--- config.mk ---
export PLATFORM = ihp-sg13g2
export DESIGN_NAME = sede_frame_host
export DESIGN_NICKNAME = d
export VERILOG_FILES = /design/src/rtl/sede_pkg.sv /design/src/rtl/sede_result_writer.sv /design/src/rtl/sede_frame_host.sv
export SDC_FILE = /design/constraint.sdc
export NUM_CORES = 1
export LEC_CHECK = 0
export ABC_AREA = 1
export BUFFER_PORTS_ARGS = -buffer_cell sg13g2_buf_1
export CORE_MARGIN = 22
export CORE_UTILIZATION = 55
export DETAILED_ROUTE_END_ITERATION = 12
export PLACE_DENSITY_LB_ADDON = 0.2
export SKIP_CTS_REPAIR_TIMING = 1
export SLEW_MARGIN = 20
export SYNTH_ARGS = -nofsm -noshare
export SYNTH_HDL_FRONTEND = slang
export SYNTH_SLANG_ARGS = --single-unit
--- constraint.sdc ---
create_clock -name clk -period 2.4 [get_ports clk]
set_input_delay 0.36 -clock clk [delete_from_list [all_inputs] [get_ports clk]]
set_output_delay 0.36 -clock clk [all_outputs]
set_load 0.02 [all_outputs]
--- src/rtl/sede_pkg.sv ---
// Shared definitions for the Sobel edge-detector frame host.
// Holds the FSM state encoding, the default frame geometry and timeout, and the
// detector reset polarity used to hold or release the detector.
// Optional feature macro used by this slice: SEDE_HOST_CHKSUM_EN.
package sede_pkg;

  localparam int unsigned IMG_W_DEF   = 32;
  localparam int unsigned IMG_H_DEF   = 32;
  localparam int unsigned N_DEF       = IMG_W_DEF * IMG_H_DEF;
  localparam int unsigned AW_DEF      = $clog2(N_DEF);
  localparam int unsigned TIMEOUT_DEF = 64;

  // Detector reset is active-high: held in IDLE/PREFETCH/DONE, released while streaming.
  localparam logic DET_RST_ON  = 1'b1;
  localparam logic DET_RST_OFF = 1'b0;

  typedef enum logic [2:0] {
    IDLE,
    PREFETCH,
    STREAM,
    DRAIN,
    DONE
  } state_t;

  // Detector reset level for a given host state.
  function automatic logic det_rst_for(input state_t s);
    return (s == STREAM || s == DRAIN) ? DET_RST_OFF : DET_RST_ON;
  endfunction

endpackage

--- src/rtl/sede_result_writer.sv ---
// Result collector for the frame host.
// Captures every qualified edge byte into result RAM at sequential addresses,
// saturating at N results, and tracks the DRAIN idle timeout.
// With SEDE_HOST_CHKSUM_EN defined it also keeps a mod-2^16 sum of written bytes.
// Ports:
//   clk, rst           clock, async active-high reset
//   clr                accepted start: clears result count (and checksum)
//   cap_en             capture window (STREAM/DRAIN)
//   drain              host is in DRAIN (timeout counting window)
//   edge_valid/_data   detector output
//   res_we/addr/data   registered result RAM write port
//   rcnt_full_c        all N results written
//   timeout_c          this cycle completes TIMEOUT idle DRAIN cycles
//   chksum             (SEDE_HOST_CHKSUM_EN only) running sum of written bytes
module sede_result_writer
  import sede_pkg::*;
#(
  parameter int unsigned N       = N_DEF,
  parameter int unsigned AW      = AW_DEF,
  parameter int unsigned TIMEOUT = TIMEOUT_DEF
) (
  input  logic          clk,
  input  logic          rst,
  input  logic          clr,
  input  logic          cap_en,
  input  logic          drain,
  input  logic          edge_valid,
  input  logic [7:0]    edge_data,
  output logic          res_we,
  output logic [AW-1:0] res_addr,
  output logic [7:0]    res_data,
  output logic          rcnt_full_c,
  output logic          timeout_c
`ifdef SEDE_HOST_CHKSUM_EN
  ,
  output logic [15:0]   chksum
`endif
);

  localparam int unsigned CW = AW + 1;
  localparam int unsigned TW = $clog2(TIMEOUT) + 1;

  logic [CW-1:0] rcnt;
  logic [TW-1:0] tcnt;
  logic          capture_c;

  // Count compare, not address wrap, so N == 2^AW terminates correctly.
  assign rcnt_full_c = (rcnt == CW'(N));
  assign capture_c   = cap_en && edge_valid && !rcnt_full_c;
  assign timeout_c   = drain && !edge_valid && (tcnt == TW'(TIMEOUT - 1));

  // Result write port and result count.
  always_ff @(posedge clk or posedge rst) begin
    if (rst) begin
      res_we   <= 1'b0;
      res_addr <= '0;
      res_data <= '0;
      rcnt     <= '0;
    end else begin
      res_we <= capture_c;
      if (capture_c) begin
        res_addr <= rcnt[AW-1:0];
        res_data <= edge_data;
      end
      if (clr) begin
        rcnt <= '0;
      end else if (capture_c) begin
        rcnt <= rcnt + CW'(1);
      end
    end
  end

  // Consecutive idle cycles while draining.
  always_ff @(posedge clk or posedge rst) begin
    if (rst) begin
      tcnt <= '0;
    end else if (drain && !edge_valid) begin
      tcnt <= tcnt + TW'(1);
    end else begin
      tcnt <= '0;
    end
  end

`ifdef SEDE_HOST_CHKSUM_EN
  // Running sum of every byte written; only moves during capture, so it holds after done.
  always_ff @(posedge clk or posedge rst) begin
    if (rst) begin
      chksum <= '0;
    end else if (clr) begin
      chksum <= '0;
    end else if (capture_c) begin
      chksum <= chksum + 16'(edge_data);
    end
  end
`endif

endmodule

--- src/rtl/sede_frame_host.sv ---
// Frame-level driver/collector for the Sobel edge detector.
// On an accepted start, reads one IMG_W x IMG_H frame from image RAM (two reads
// ahead of the pixel stream), feeds the detector one pixel per clock, collects the
// edge bytes into result RAM and reports done, or err on a DRAIN timeout.
// Optional feature macro: SEDE_HOST_CHKSUM_EN adds the chksum output.
// Ports:
//   clk, rst                 clock, async active-high reset
//   start                    frame request, honoured in IDLE only
//   img_rd/img_addr/img_data image RAM read port (data 1 cycle after img_rd)
//   det_rst/pix_data         detector reset and pixel stream
//   edge_valid/edge_data     detector result stream
//   edge_busy                detector status, not used by the control path
//   res_we/res_addr/res_data result RAM write port
//   busy/done/err            frame status
//   chksum                   (SEDE_HOST_CHKSUM_EN only) sum of written bytes
module sede_frame_host
  import sede_pkg::*;
#(
  parameter int unsigned IMG_W   = IMG_W_DEF,
  parameter int unsigned IMG_H   = IMG_H_DEF,
  parameter int unsigned TIMEOUT = TIMEOUT_DEF,
  parameter int unsigned AW      = AW_DEF
) (
  input  logic          clk,
  input  logic          rst,
  input  logic          start,
  output logic          img_rd,
  output logic [AW-1:0] img_addr,
  input  logic [7:0]    img_data,
  output logic          det_rst,
  output logic [7:0]    pix_data,
  input  logic          edge_valid,
  input  logic [7:0]    edge_data,
  input  logic          edge_busy,
  output logic          res_we,
  output logic [AW-1:0] res_addr,
  output logic [7:0]    res_data,
  output logic          busy,
  output logic          done,
  output logic          err
`ifdef SEDE_HOST_CHKSUM_EN
  ,
  output logic [15:0]   chksum
`endif
);

  localparam int unsigned N  = IMG_W * IMG_H;
  localparam int unsigned CW = AW + 1;

  state_t        state, nxt;
  logic          pf_cnt, pf_cnt_d;
  logic [CW-1:0] st_cnt, st_cnt_d;
  logic [CW-1:0] rd_cnt, rd_cnt_d;
  logic          img_rd_d, det_rst_d, busy_d, done_d, err_d;
  logic [AW-1:0] img_addr_d;
  logic [7:0]    pix_data_d;
  logic          start_ok_c;
  logic          rcnt_full_c;
  logic          timeout_c;

  // Detector status only; kept for observation.
  logic unused_edge_busy;
  assign unused_edge_busy = edge_busy;

  assign start_ok_c = (state == IDLE) && start;

  // State, counters and registered outputs.
  always_ff @(posedge clk or posedge rst) begin
    if (rst) begin
      state    <= IDLE;
      pf_cnt   <= 1'b0;
      st_cnt   <= '0;
      rd_cnt   <= '0;
      img_rd   <= 1'b0;
      img_addr <= '0;
      pix_data <= '0;
      det_rst  <= DET_RST_ON;
      busy     <= 1'b0;
      done     <= 1'b0;
      err      <= 1'b0;
    end else begin
      state    <= nxt;
      pf_cnt   <= pf_cnt_d;
      st_cnt   <= st_cnt_d;
      rd_cnt   <= rd_cnt_d;
      img_rd   <= img_rd_d;
      img_addr <= img_addr_d;
      pix_data <= pix_data_d;
      det_rst  <= det_rst_d;
      busy     <= busy_d;
      done     <= done_d;
      err      <= err_d;
    end
  end

  // Next-state logic; STREAM always passes through DRAIN.
  always_comb begin
    nxt = state;
    case (state)
      IDLE:     if (start) nxt = PREFETCH;
      PREFETCH: if (pf_cnt) nxt = STREAM;
      STREAM:   if (st_cnt == CW'(N - 1)) nxt = DRAIN;
      DRAIN:    if (rcnt_full_c || timeout_c) nxt = DONE;
      DONE:     nxt = IDLE;
      default:  nxt = IDLE;
    endcase
  end

  // Output/counter next values, computed from the upcoming state so outputs line up with it.
  always_comb begin
    img_rd_d   = 1'b0;
    img_addr_d = '0;
    rd_cnt_d   = '0;
    pix_data_d = '0;
    pf_cnt_d   = 1'b0;
    st_cnt_d   = '0;
    det_rst_d  = det_rst_for(nxt);
    busy_d     = (nxt == PREFETCH) || (nxt == STREAM) || (nxt == DRAIN);
    done_d     = (nxt == DONE);
    err_d      = err;

    // Reads lead the pixel stream by two cycles and stop after address N-1.
    if (nxt == PREFETCH || nxt == STREAM) begin
      rd_cnt_d = rd_cnt;
      if (rd_cnt != CW'(N)) begin
        img_rd_d   = 1'b1;
        img_addr_d = rd_cnt[AW-1:0];
        rd_cnt_d   = rd_cnt + CW'(1);
      end
    end

    if (nxt == STREAM)     pix_data_d = img_data;
    if (state == PREFETCH) pf_cnt_d   = ~pf_cnt;
    if (state == STREAM)   st_cnt_d   = st_cnt + CW'(1);

    // err is sticky until the next accepted start; a full result set beats a timeout.
    if (start_ok_c) begin
      err_d = 1'b0;
    end else if (state == DRAIN && timeout_c && !rcnt_full_c) begin
      err_d = 1'b1;
    end
  end

  sede_result_writer #(
    .N       (N),
    .AW      (AW),
    .TIMEOUT (TIMEOUT)
  ) u_writer (
    .clk         (clk),
    .rst         (rst),
    .clr         (start_ok_c),
    .cap_en      ((state == STREAM) || (state == DRAIN)),
    .drain       (state == DRAIN),
    .edge_valid  (edge_valid),
    .edge_data   (edge_data),
    .res_we      (res_we),
    .res_addr    (res_addr),
    .res_data    (res_data),
    .rcnt_full_c (rcnt_full_c),
    .timeout_c   (timeout_c)
`ifdef SEDE_HOST_CHKSUM_EN
    ,
    .chksum      (chksum)
`endif
  );

endmodule

==> After elaboration in Yosys (flattened, before gate mapping) <==
Cells that the tools add are included.
Widths: inputs -> output; s select.
{ "op_classes": {"eq_ne": 12, "n_reduce_logical": 17, "n_bitwise": 1, "n_addsub": 4, "mux": 20} }
{ "ops": {"columns": ["cell", "n"], "rows": [
  ["$mux 11", 5],
  ["$add 11x1->11 const B", 3],
  ["$mux 10", 2],
  ["$eq 3x2->1 const B", 4],
  ["$mux 3", 4],
  ["$pmux 3 s4", 1],
  ["$eq 11x10->1 const B", 1],
  ["$eq 11x11->1 const B", 1],
  ["$ne 11x11->1 const B", 1],
  ["$mux 8", 1],
  ["$add 7x1->7 const B", 1],
  ["$eq 7x6->1 const B", 1],
  ["$logic_and 1x1->1", 7],
  ["$mux 7", 1],
  ["$eq 3x1->1 const B", 2],
  ["$mux 1", 6],
  ["$logic_or 1x1->1", 5],
  ["$reduce_bool 2->1", 2],
  ["$eq 3x3->1 const B", 1],
  ["$logic_not 3->1", 1],
  ["$logic_not 1->1", 2],
  ["$ne 2x1->1 const B", 1],
  ["$not 1->1", 1]
]} }
{ "word_totals": {"ff_bits": 86, "out_inout_bits": 42} }

==> Longest topological paths before layout <==
Gate-level depths: netlist of the first run.
{ "logic_depth": {"depth_word": 9, "depth_mapped": 13, "ltp_nobuf": 11} }

==> Hierarchy <==
From an unflattened synthesis of the first run, not the netlist that was laid out.
{ "unflattened": {"hier_cells": 339, "hier_area_um2": 6501.0} }
{ "by_module_without_submodules": {"columns": ["module", "area_per_inst_um2", "seq_area_each_um2", "cells_per_inst", "n_inst"], "rows": [
  ["sede_frame_host", 3525.4, 2351.5, 186, 1],
  ["sede_result_writer", 2975.6, 1812.6, 153, 1]
]} }

==> Worst setup path before layout of the first run <==
OpenSTA, ideal clock, no wires.
{ "synth_path": {"path_kind": "input -> register", "from": "in start", "to": "reg img_addr[8]", "path_slack_ns": 1.065, "required_ns": 2.280, "setup_time_ns": 0.120, "arrival_time_ns": 1.216, "path_stages": 10, "path_cell_list": "nand4_1 -> inv_2 -> nor2_1 -> nor2b_1 -> nand3_1 -> buf_4 -> nand2_2 -> inv_4 -> buf_8 -> nor2_1"} }
{ "synth_between": {"elab_chain_len": 5, "word_cells_on_any_way": 6, "cone_classes": "eq/ne (2); mux (3); reduce/logical (1)"} }
{ "synth_rtl": {"columns": ["item", "line_no", "text"], "rows": [
  ["start: declaration", "sede_frame_host.sv:26", "input logic start,"],
  ["$mux 3 (*)", "sede_frame_host.sv:100", "IDLE: if (start) nxt = PREFETCH;"],
  ["$pmux 3 s4 (*)", "sede_frame_host.sv:99", "case (state)"],
  ["$eq 3x1->1 / $eq 3x2->1 (equally long branches)", "sede_frame_host.sv:123", "if (nxt == PREFETCH || nxt == STREAM) begin"],
  ["$logic_or 1x1->1 (*)", "sede_frame_host.sv:123", null],
  ["$mux 10 (*)", "sede_frame_host.sv:123", null],
  ["named net img_addr_d[8]", "sede_frame_host.sv:55", "logic [AW-1:0] img_addr_d;"],
  ["end signal: assignment", "sede_frame_host.sv:87", "img_addr <= img_addr_d;"],
  ["end: declaration", "sede_frame_host.sv:28", "output logic [AW-1:0] img_addr,"]
]} }
The timed path passes the listed nets; every way through them passes the cells marked *.
A chain may end at the register's enable or synchronous reset.

==> Final worst setup path of the first run <==
{ "layout_path": {"from": "reg st_cnt[0]", "to": "reg rd_cnt[7]"} }
{ "layout_between": {"elab_chain_len": 6, "word_cells_on_any_way": 8, "cone_classes": "eq/ne (4); mux (3); reduce/logical (1)"} }
{ "layout_rtl": {"columns": ["item", "line_no", "text"], "rows": [
  ["start: declaration", "sede_frame_host.sv:52", "logic [CW-1:0] st_cnt, st_cnt_d;"],
  ["start signal: assignment", "sede_frame_host.sv:84", "st_cnt <= st_cnt_d;"],
  ["$eq 11x10->1 (*)", "sede_frame_host.sv:102", "STREAM: if (st_cnt == CW'(N - 1)) nxt = DRAIN;"],
  ["$mux 3 (*)", "sede_frame_host.sv:102", null],
  ["$pmux 3 s4 (*)", "sede_frame_host.sv:99", null],
  ["$eq 3x1->1 / $eq 3x2->1 (equally long branches)", "sede_frame_host.sv:123", null],
  ["$logic_or 1x1->1 (*)", "sede_frame_host.sv:123", null],
  ["$ne 2x1->1 (no line) / $mux 11 (equally long branches)", null, null],
  ["end signal: assignment", "sede_frame_host.sv:85", "rd_cnt <= rd_cnt_d;"],
  ["end: declaration", "sede_frame_host.sv:53", "logic [CW-1:0] rd_cnt, rd_cnt_d;"]
]} }
Mark *: on every way between the ends. The rest lies on a longest branch, timed or not.

==> run_results.csv, run 1 <==
group,metric,value,unit
finish,fillCellCount,556,
detailed_routing,viasPerCell,5.39,
power_and_ir_drop,p_leak,289,nW
die,die_y,151,um
grt,grt_max_degree,17,
die,io_pins,63,
timing,min_period_over_period,68.1,%
die,fp.dieW,151,um
place,port_buffers,61,
critical_path,worst-path-max-fanout,6,
min_path,worstHoldPathType,"input pin to flop",
timing,fmax,611,MHz
synth,yosysWarnings,1,
synth,synth.area.top_cells,"dfrbpq_1 (66%), nor2_1 (7.7%), inv_1 (4.5%)",
synth,syn_nets,359,
run_status,status,"complete, but fails checks",
synth,synth_comb_area_leader,"simple AND/OR/NAND/NOR gates",
critical_path,arrival,1850,ps
detailed_routing,metal2_length,5.80,mm
synth,yosysSeqAreaShare,65.8,%
finish,antennaDiodeCount,0,
clock_network,cts_buffers,17,
timing,finalSetupViolations,0,
finish,mostFrequentLayoutCells,"dfrbpq_1 (85), buf_1 (82), nor2_1 (67)",
timing,slew_headroom,87.0,%
power_and_ir_drop,p_per_area,553,nW/um^2
grt,grt_pass1_vias,2469,
detailed_routing,wl,9.45,mm
synth,netlist-cell-type-count,26,
detailed_routing,vias,2395,
power_and_ir_drop,ir_drop,3.79,mV
synth,ys_ff_latch,85,
die,fp-row-count,28,
finish,final_cell_area,7310,um^2
clock_network,insertion_delay,330,ps
detailed_routing,drc_errors,0,
critical_path,end_kind,"flop",
critical_path,critical_path_class,"flop to flop",
clock_network,clock-sinks,85,
timing,tightest_slew,327,ps
place,placed_area,6850,um^2
finish,finalNetCount,456,
synth,synth_top_cell_area_share,65.8,%
timing,hold_violations,0,
grt,gr-usage-all-layers,5.84,%
grt,grt_pass1_wl,15.1,mm
clock_network,clk_pin_slew_worst_paths,30,ps
synth,synth_mux_area_share,2.29,%
place,dp_hpwl,7.53,mm
timing,tns,0,ps
run_status,violations,"max-fanout violations",
place,gp_congestion,0.494,
synth,avgSynthCellArea,18.7,um^2
detailed_routing,wl_metal4,60,um
clock_network,cts_max_level,4,
detailed_routing,drt_iter0_markers,78,
detailed_routing,ant_nets,0,
synth,netlist_instances,338,
timing,period_needed,1640,ps
detailed_routing,drtPass1Iterations,4,
flow_run,cap_violations,0,
critical_path,worst_path_max_delay_cell,"dfrbpq_1",
timing,finClkSkew,4.55,ps
synth,yosys.area.top_type,"dfrbpq_1",
critical_path,worstPathCellList,"nand2_2 -> nor3_2 -> nand4_1 -> nor3_2 -> nand3_1 -> nand3_1 -> nand2_2 -> inv_4 -> buf_1 -> buf_1 -> nor2_1",
die,start_util,55.8,%
timing,rsz0062_at_grt,"no",
synth,synth_simple_gate_area_share,20.2,%
clock_network,clockRootBuffer,"buf_4",
synth,synth_compound_area_share,3.21,%
timing,drv_fanout,1,
grt,grt_overflow,0,
detailed_routing,metal3_length,3.59,mm
die,die-area,22900,um^2
finish,final_common_cell,"dfrbpq_1",
die,core_area,11300,um^2
synth,synthXorXnorAreaFrac,2.29,%
critical_path,worstPathRequired,2610,ps
critical_path,critPathLaunchType,"flop",
detailed_routing,post_drt_wl_per_cell,21.3,um
finish,drive_gt1_share,7.21,%
synth,synth_area,6320,um^2
timing,maxSlewViolCount,0,
clock_network,cts_tree,"built",
critical_path,cp_slowest_stage_delay,210,ps
grt,antenna_found_initial,0,
clock_network,clk_path_buf_depth,2,
die,n_tap_cell,0,
finish,area_growth_syn_to_layout,15.5,%
## where the power goes
part	internal, W	switching (W)	total [W]
logic	0.000261	0.000478	0.000738
registers	0.00235	0.0000843	0.00243
clock network	0.000516	0.000356	0.000872
## final timing paths
path | startpoint | to | slack [ps] | depth (start not counted)
min in group asynchronous | rst | rd_cnt[8]$_DFFE_PP0P_ | 370 | 2
worst min-delay path | img_data[5] | pix_data[5]$_DFF_PP0_ | 170 | 2
worst max register to register | st_cnt[0]$_DFF_PP0_ | rd_cnt[7]$_DFFE_PP0P_ | 760 | 11
max in group asynchronous | rst | pix_data[3]$_DFF_PP0_ | 1400 | 5
worst max-delay path | st_cnt[0]$_DFF_PP0_ | rd_cnt[7]$_DFFE_PP0P_ | 760 | 11
worst min register to register | pf_cnt$_DFF_PP0_ | pf_cnt$_DFF_PP0_ | 260 | 1
## cell type report
cell class | count | area, um^2 | share of cell area, %
Clock inverter | 11 | 59.9 | 0.819
Sequential cell | 85 | 4160 | 57.0
Clock buffer | 17 | 392 | 5.36
Multi-Input combinational cell | 192 | 1770 | 24.2
Timing Repair Buffer | 84 | 613 | 8.39
Inverter | 55 | 308 | 4.22
## cells by family (layout without fill, tap and decap cells)
logic type	count (synthesis)	after routing
buf+inv	61	167
mux	8	8
flops	85	85
simple gates	152	152
compound gates	22	22
xor+xnor	10	10
## cells in the mapped netlist (all sizes together)
cell    count
nor2       69
nand3       8
nor4        1
o21ai       5
a21oi      16
xor2        1
dfrbpq     85
inv        55
xnor2       9
nor2b      15
nor3       28
a21o        1
nand2      23
buf         6
nand4       6
mux2        8
nand2b      1
and2        1
## flip-flops by register name, summed over array words and instances, names as in the netlist, 2 cells and up
| register | cells |
|---|---|
| st_cnt | 11 |
| u_writer.res_data | 8 |
| u_writer.res_addr | 10 |
| pix_data | 8 |
| img_addr | 10 |
| u_writer.rcnt | 11 |
| u_writer.tcnt | 7 |
| rd_cnt | 11 |
| state | 2 |
## per-layer routing
metal   track usage [%]  vias to the layer above  share of wire, %
Metal1                -                     1333                 -
Metal5                0                        -                 0
Metal4                0                        0              0.63
Metal3             8.13                       14                38
Metal2             16.3                     1048                61
## stage by stage
stage / std cells / util (%) / total power [W] / setup slack, ps / hold WS (ps)
after floorplan: 338 / - / 0.00301 / 361 / 237
after global placement: 416 / 60.5 / 0.00320 / 799 / 246
after detailed placement: 416 / 60.5 / 0.00321 / 736 / 251
after CTS: 444 / 64.5 / 0.00409 / 762 / 156
after global routing: 444 / 64.5 / 0.00424 / 579 / 138
final: 444 / 64.5 / 0.00404 / 765 / 170
## critical path, delay by kind of cell, from the launching register on
family	cells	cell delay [ps]
DFF	1	210
buffers and inverters	3	330
and+or+nand+nor	8	980
(Power assumes the default switching activity.)
==> inputs of run 2 (changes only) <==
--- a/config.mk
+++ b/config.mk
@@ -5,7 +5,7 @@
 export SDC_FILE = /design/constraint.sdc
 export NUM_CORES = 1
 export LEC_CHECK = 0
-export ABC_AREA = 1
+export ABC_AREA = 0
 export BUFFER_PORTS_ARGS = -buffer_cell sg13g2_buf_1
 export CORE_MARGIN = 22
 export CORE_UTILIZATION = 55
==> constraint.sdc (replaced) <==
create_clock -name clk -period 1.6 [get_ports clk]
set_input_delay 0.24 -clock clk [delete_from_list [all_inputs] [get_ports clk]]
set_output_delay 0.24 -clock clk [all_outputs]
set_load 0.02 [all_outputs]
==> run_results.csv, run 2 <==
group,metric,value,unit
detailed_routing,drt_iter0_markers,78,
grt,grt_overflow,0,
finish,multi_input_area,2200,um^2
critical_path,end_kind,"flop",
power_and_ir_drop,ir_drop,11.7,mV
timing,drv_fanout,1,
finish,antennaDiodeCount,0,
min_path,hold_start,"img_data[7]",
detailed_routing,post_drt_wl_per_cell,23.8,um
critical_path,reg2reg_from,"state[1]$_DFF_PP0_",
place,placed_area,7070,um^2
critical_path,worst-path-max-fanout,7,
timing,maxSlewViolCount,0,
grt,grt_max_degree,17,
die,io_pins,63,
critical_path,ff2ff_path_depth,5,
run_status,status,"complete, but fails checks",
clock_network,cts_max_level,4,
synth,syn_nets,328,
critical_path,worstPathRequired,1800,ps
detailed_routing,viasPerCell,5.79,
timing,slew_headroom,88.7,%
clock_network,clock-sinks,85,
die,start_util,57.0,%
timing,period_needed,1250,ps
clock_network,cts_buffers,17,
place,placedCellCount,385,
clock_network,clockRootBuffer,"buf_4",
grt,grt_pass1_wl,15.7,mm
finish,drive_gt1_share,6.78,%
die,n_tap_cell,0,
clock_network,clk_pin_slew_worst_paths,30,ps
die,fp.dieW,153,um
detailed_routing,ant_nets,0,
die,fp-row-count,28,
finish,largest_registers,"rd_cnt x11, st_cnt x11, u_writer.rcnt x11",
detailed_routing,drtPass1Iterations,4,
synth,avgSynthCellArea,21.4,um^2
die,die-area,23500,um^2
timing,fmax,802,MHz
finish,finalNetCount,425,
synth,netlist_instances,307,
finish,fillCellCount,561,
timing,finalSetupViolations,0,
finish,seq_area,4160,um^2
die,die_y,153,um
finish,mostFrequentLayoutCells,"dfrbpq_1 (85), buf_1 (84), nor2_1 (47)",
finish,final_cell_area,7520,um^2
finish,area_growth_syn_to_layout,14.4,%
clock_network,clk_path_buf_depth,2,
finish,utilization,65.2,%
min_path,min_path_cells,2,
flow_run,cap_violations,0,
synth,yosysSeqAreaShare,63.3,%
timing,min_period_over_period,78.0,%
timing,tightest_slew,284,ps
synth,synthTopCellsByCount,"dfrbpq_1 (85), nor2_1 (47), mux2_1 (19), and2_1 (18)",
critical_path,r2r_end,"state[0]$_DFF_PP0_",
grt,grt_pass1_vias,2480,
synth,synth_top_cell_area_share,63.3,%
run_status,violations,"max-fanout violations",
die,core_area,11500,um^2
detailed_routing,drc_errors,0,
clock_network,insertion_delay,330,ps
synth,yosys.area.top_type,"dfrbpq_1",
synth,synth_area,6580,um^2
finish,final_common_cell,"dfrbpq_1",
timing,hold_violations,0,
place,port_buffers,61,
timing,rsz0062_at_grt,"no",
timing,holdWs,52.3,ps
min_path,worstHoldPathType,"input pin to flop",
synth,ys_ff_latch,85,
timing,tns,0,ps
detailed_routing,wl,9.83,mm
synth,yosysWarnings,1,
place,gp_congestion,0.556,
synth,yosysMostFrequentCell,"dfrbpq_1",
power_and_ir_drop,p_leak,289,nW
critical_path,regToRegSetupSlack,350,ps
grt,gr-usage-all-layers,5.89,%
synth,netlist-cell-type-count,31,
grt,antenna_found_initial,0,
critical_path,critical_path_class,"flop to flop",
synth,synth.area.top_cells,"dfrbpq_1 (63%), mux2_1 (5.2%), nor2_1 (5.2%)",
place,dp_hpwl,7.57,mm
critical_path,critPathLaunchType,"flop",
synth,synth_ff_type,"dfrbpq_1",
power_and_ir_drop,p_per_area,790,nW/um^2
detailed_routing,vias,2391,
min_path,whs_endpoint,"pix_data[7]$_DFF_PP0_",
critical_path,arrival,1450,ps
clock_network,cts_tree,"built",
timing,finClkSkew,6.99,ps
finish,layout.cells.non_filler,413,
-- run 2: cell types whose count changed after synthesis, moves of 10 or more --
| cell | previous run | this run |
|---|---|---|
| inv_1 | 52 | 13 |
| nor2_1 | 67 | 47 |
| nor3_1 | 24 | 6 |
| and2_1 | 1 | 18 |
| xor2_1 | 1 | 16 |
| a21oi_1 | 16 | 3 |
| mux2_1 | 8 | 19 |
| nor2b_1 | 14 | 4 |
-- run 2: logic make-up (layout without fill, tap and decap cells) --
kind of cell    count (synthesis)  after routing  synth area share [%]
compound gates                 13             13                  2.21
xor+xnor                       32             32                  7.06
buf+inv                        22            128                  3.28
flops                          85             85                  63.3
mux                            19             19                  5.24
simple gates                  136            136                  18.9
-- run 2: per-stage QoR --
step	power [W]	setup WS, ps
5_1_grt	0.00619	222
3_5_place_dp	0.00470	349
3_3_place_gp	0.00465	389
4_1_cts	0.00600	331
6_report	0.00594	352
2_1_floorplan	0.00442	411
-- run 2: final cells by class --
class / instances / share of cell area (%)
clock buffer: 17 / 5.21
clock inverter: 11 / 0.796
inverter: 13 / 0.965
multi-input combinational: 200 / 29.2
sequential: 85 / 55.4
timing repair buffer: 87 / 8.47
-- run 2: how the worst max path moves through the flow --
stage / cells after the start / endpoint / start
after floorplan: 1 / busy$_DFF_PP0_ / rst
after global placement: 5 / u_writer.res_data[1]$_DFFE_PP0P_ / u_writer.rcnt[3]$_DFFE_PP0P_
after detailed placement: 4 / state[0]$_DFF_PP0_ / u_writer.tcnt[0]$_DFF_PP0_
after CTS: 4 / state[0]$_DFF_PP0_ / u_writer.tcnt[0]$_DFF_PP0_
after global routing: 4 / state[0]$_DFF_PP0_ / u_writer.tcnt[0]$_DFF_PP0_
final: 5 / state[0]$_DFF_PP0_ / state[1]$_DFF_PP0_
-- run 2: critical path, cell delays in order (launching register included) --
cell	delay [ps]
dfrbpq_1	210
buf_1	160
nand3b_1	170
nor4_1	290
nand3b_1	180
nand3_1	100
-- run 2: routing by layer --
| layer | vias to the layer above | track usage (%) | part of all wire [%] | wire length, um |
|---|---|---|---|---|
| Metal5 | - | 0 | 0 | 0 |
| Metal4 | 0 | 0 | 0.28 | 28 |
| Metal3 | 10 | 9.47 | 46 | 4570 |
| Metal2 | 1075 | 14.7 | 53 | 5230 |
| Metal1 | 1306 | - | - | - |
-- run 2: report_power, final --
part / total [W] / internal, W / switching (W)
sequential: 0.00361 / 0.00345 / 0.000166
combinational: 0.00103 / 0.000416 / 0.000612
clock: 0.00130 / 0.000774 / 0.000529
total: 0.00594 / 0.00464 / 0.00131
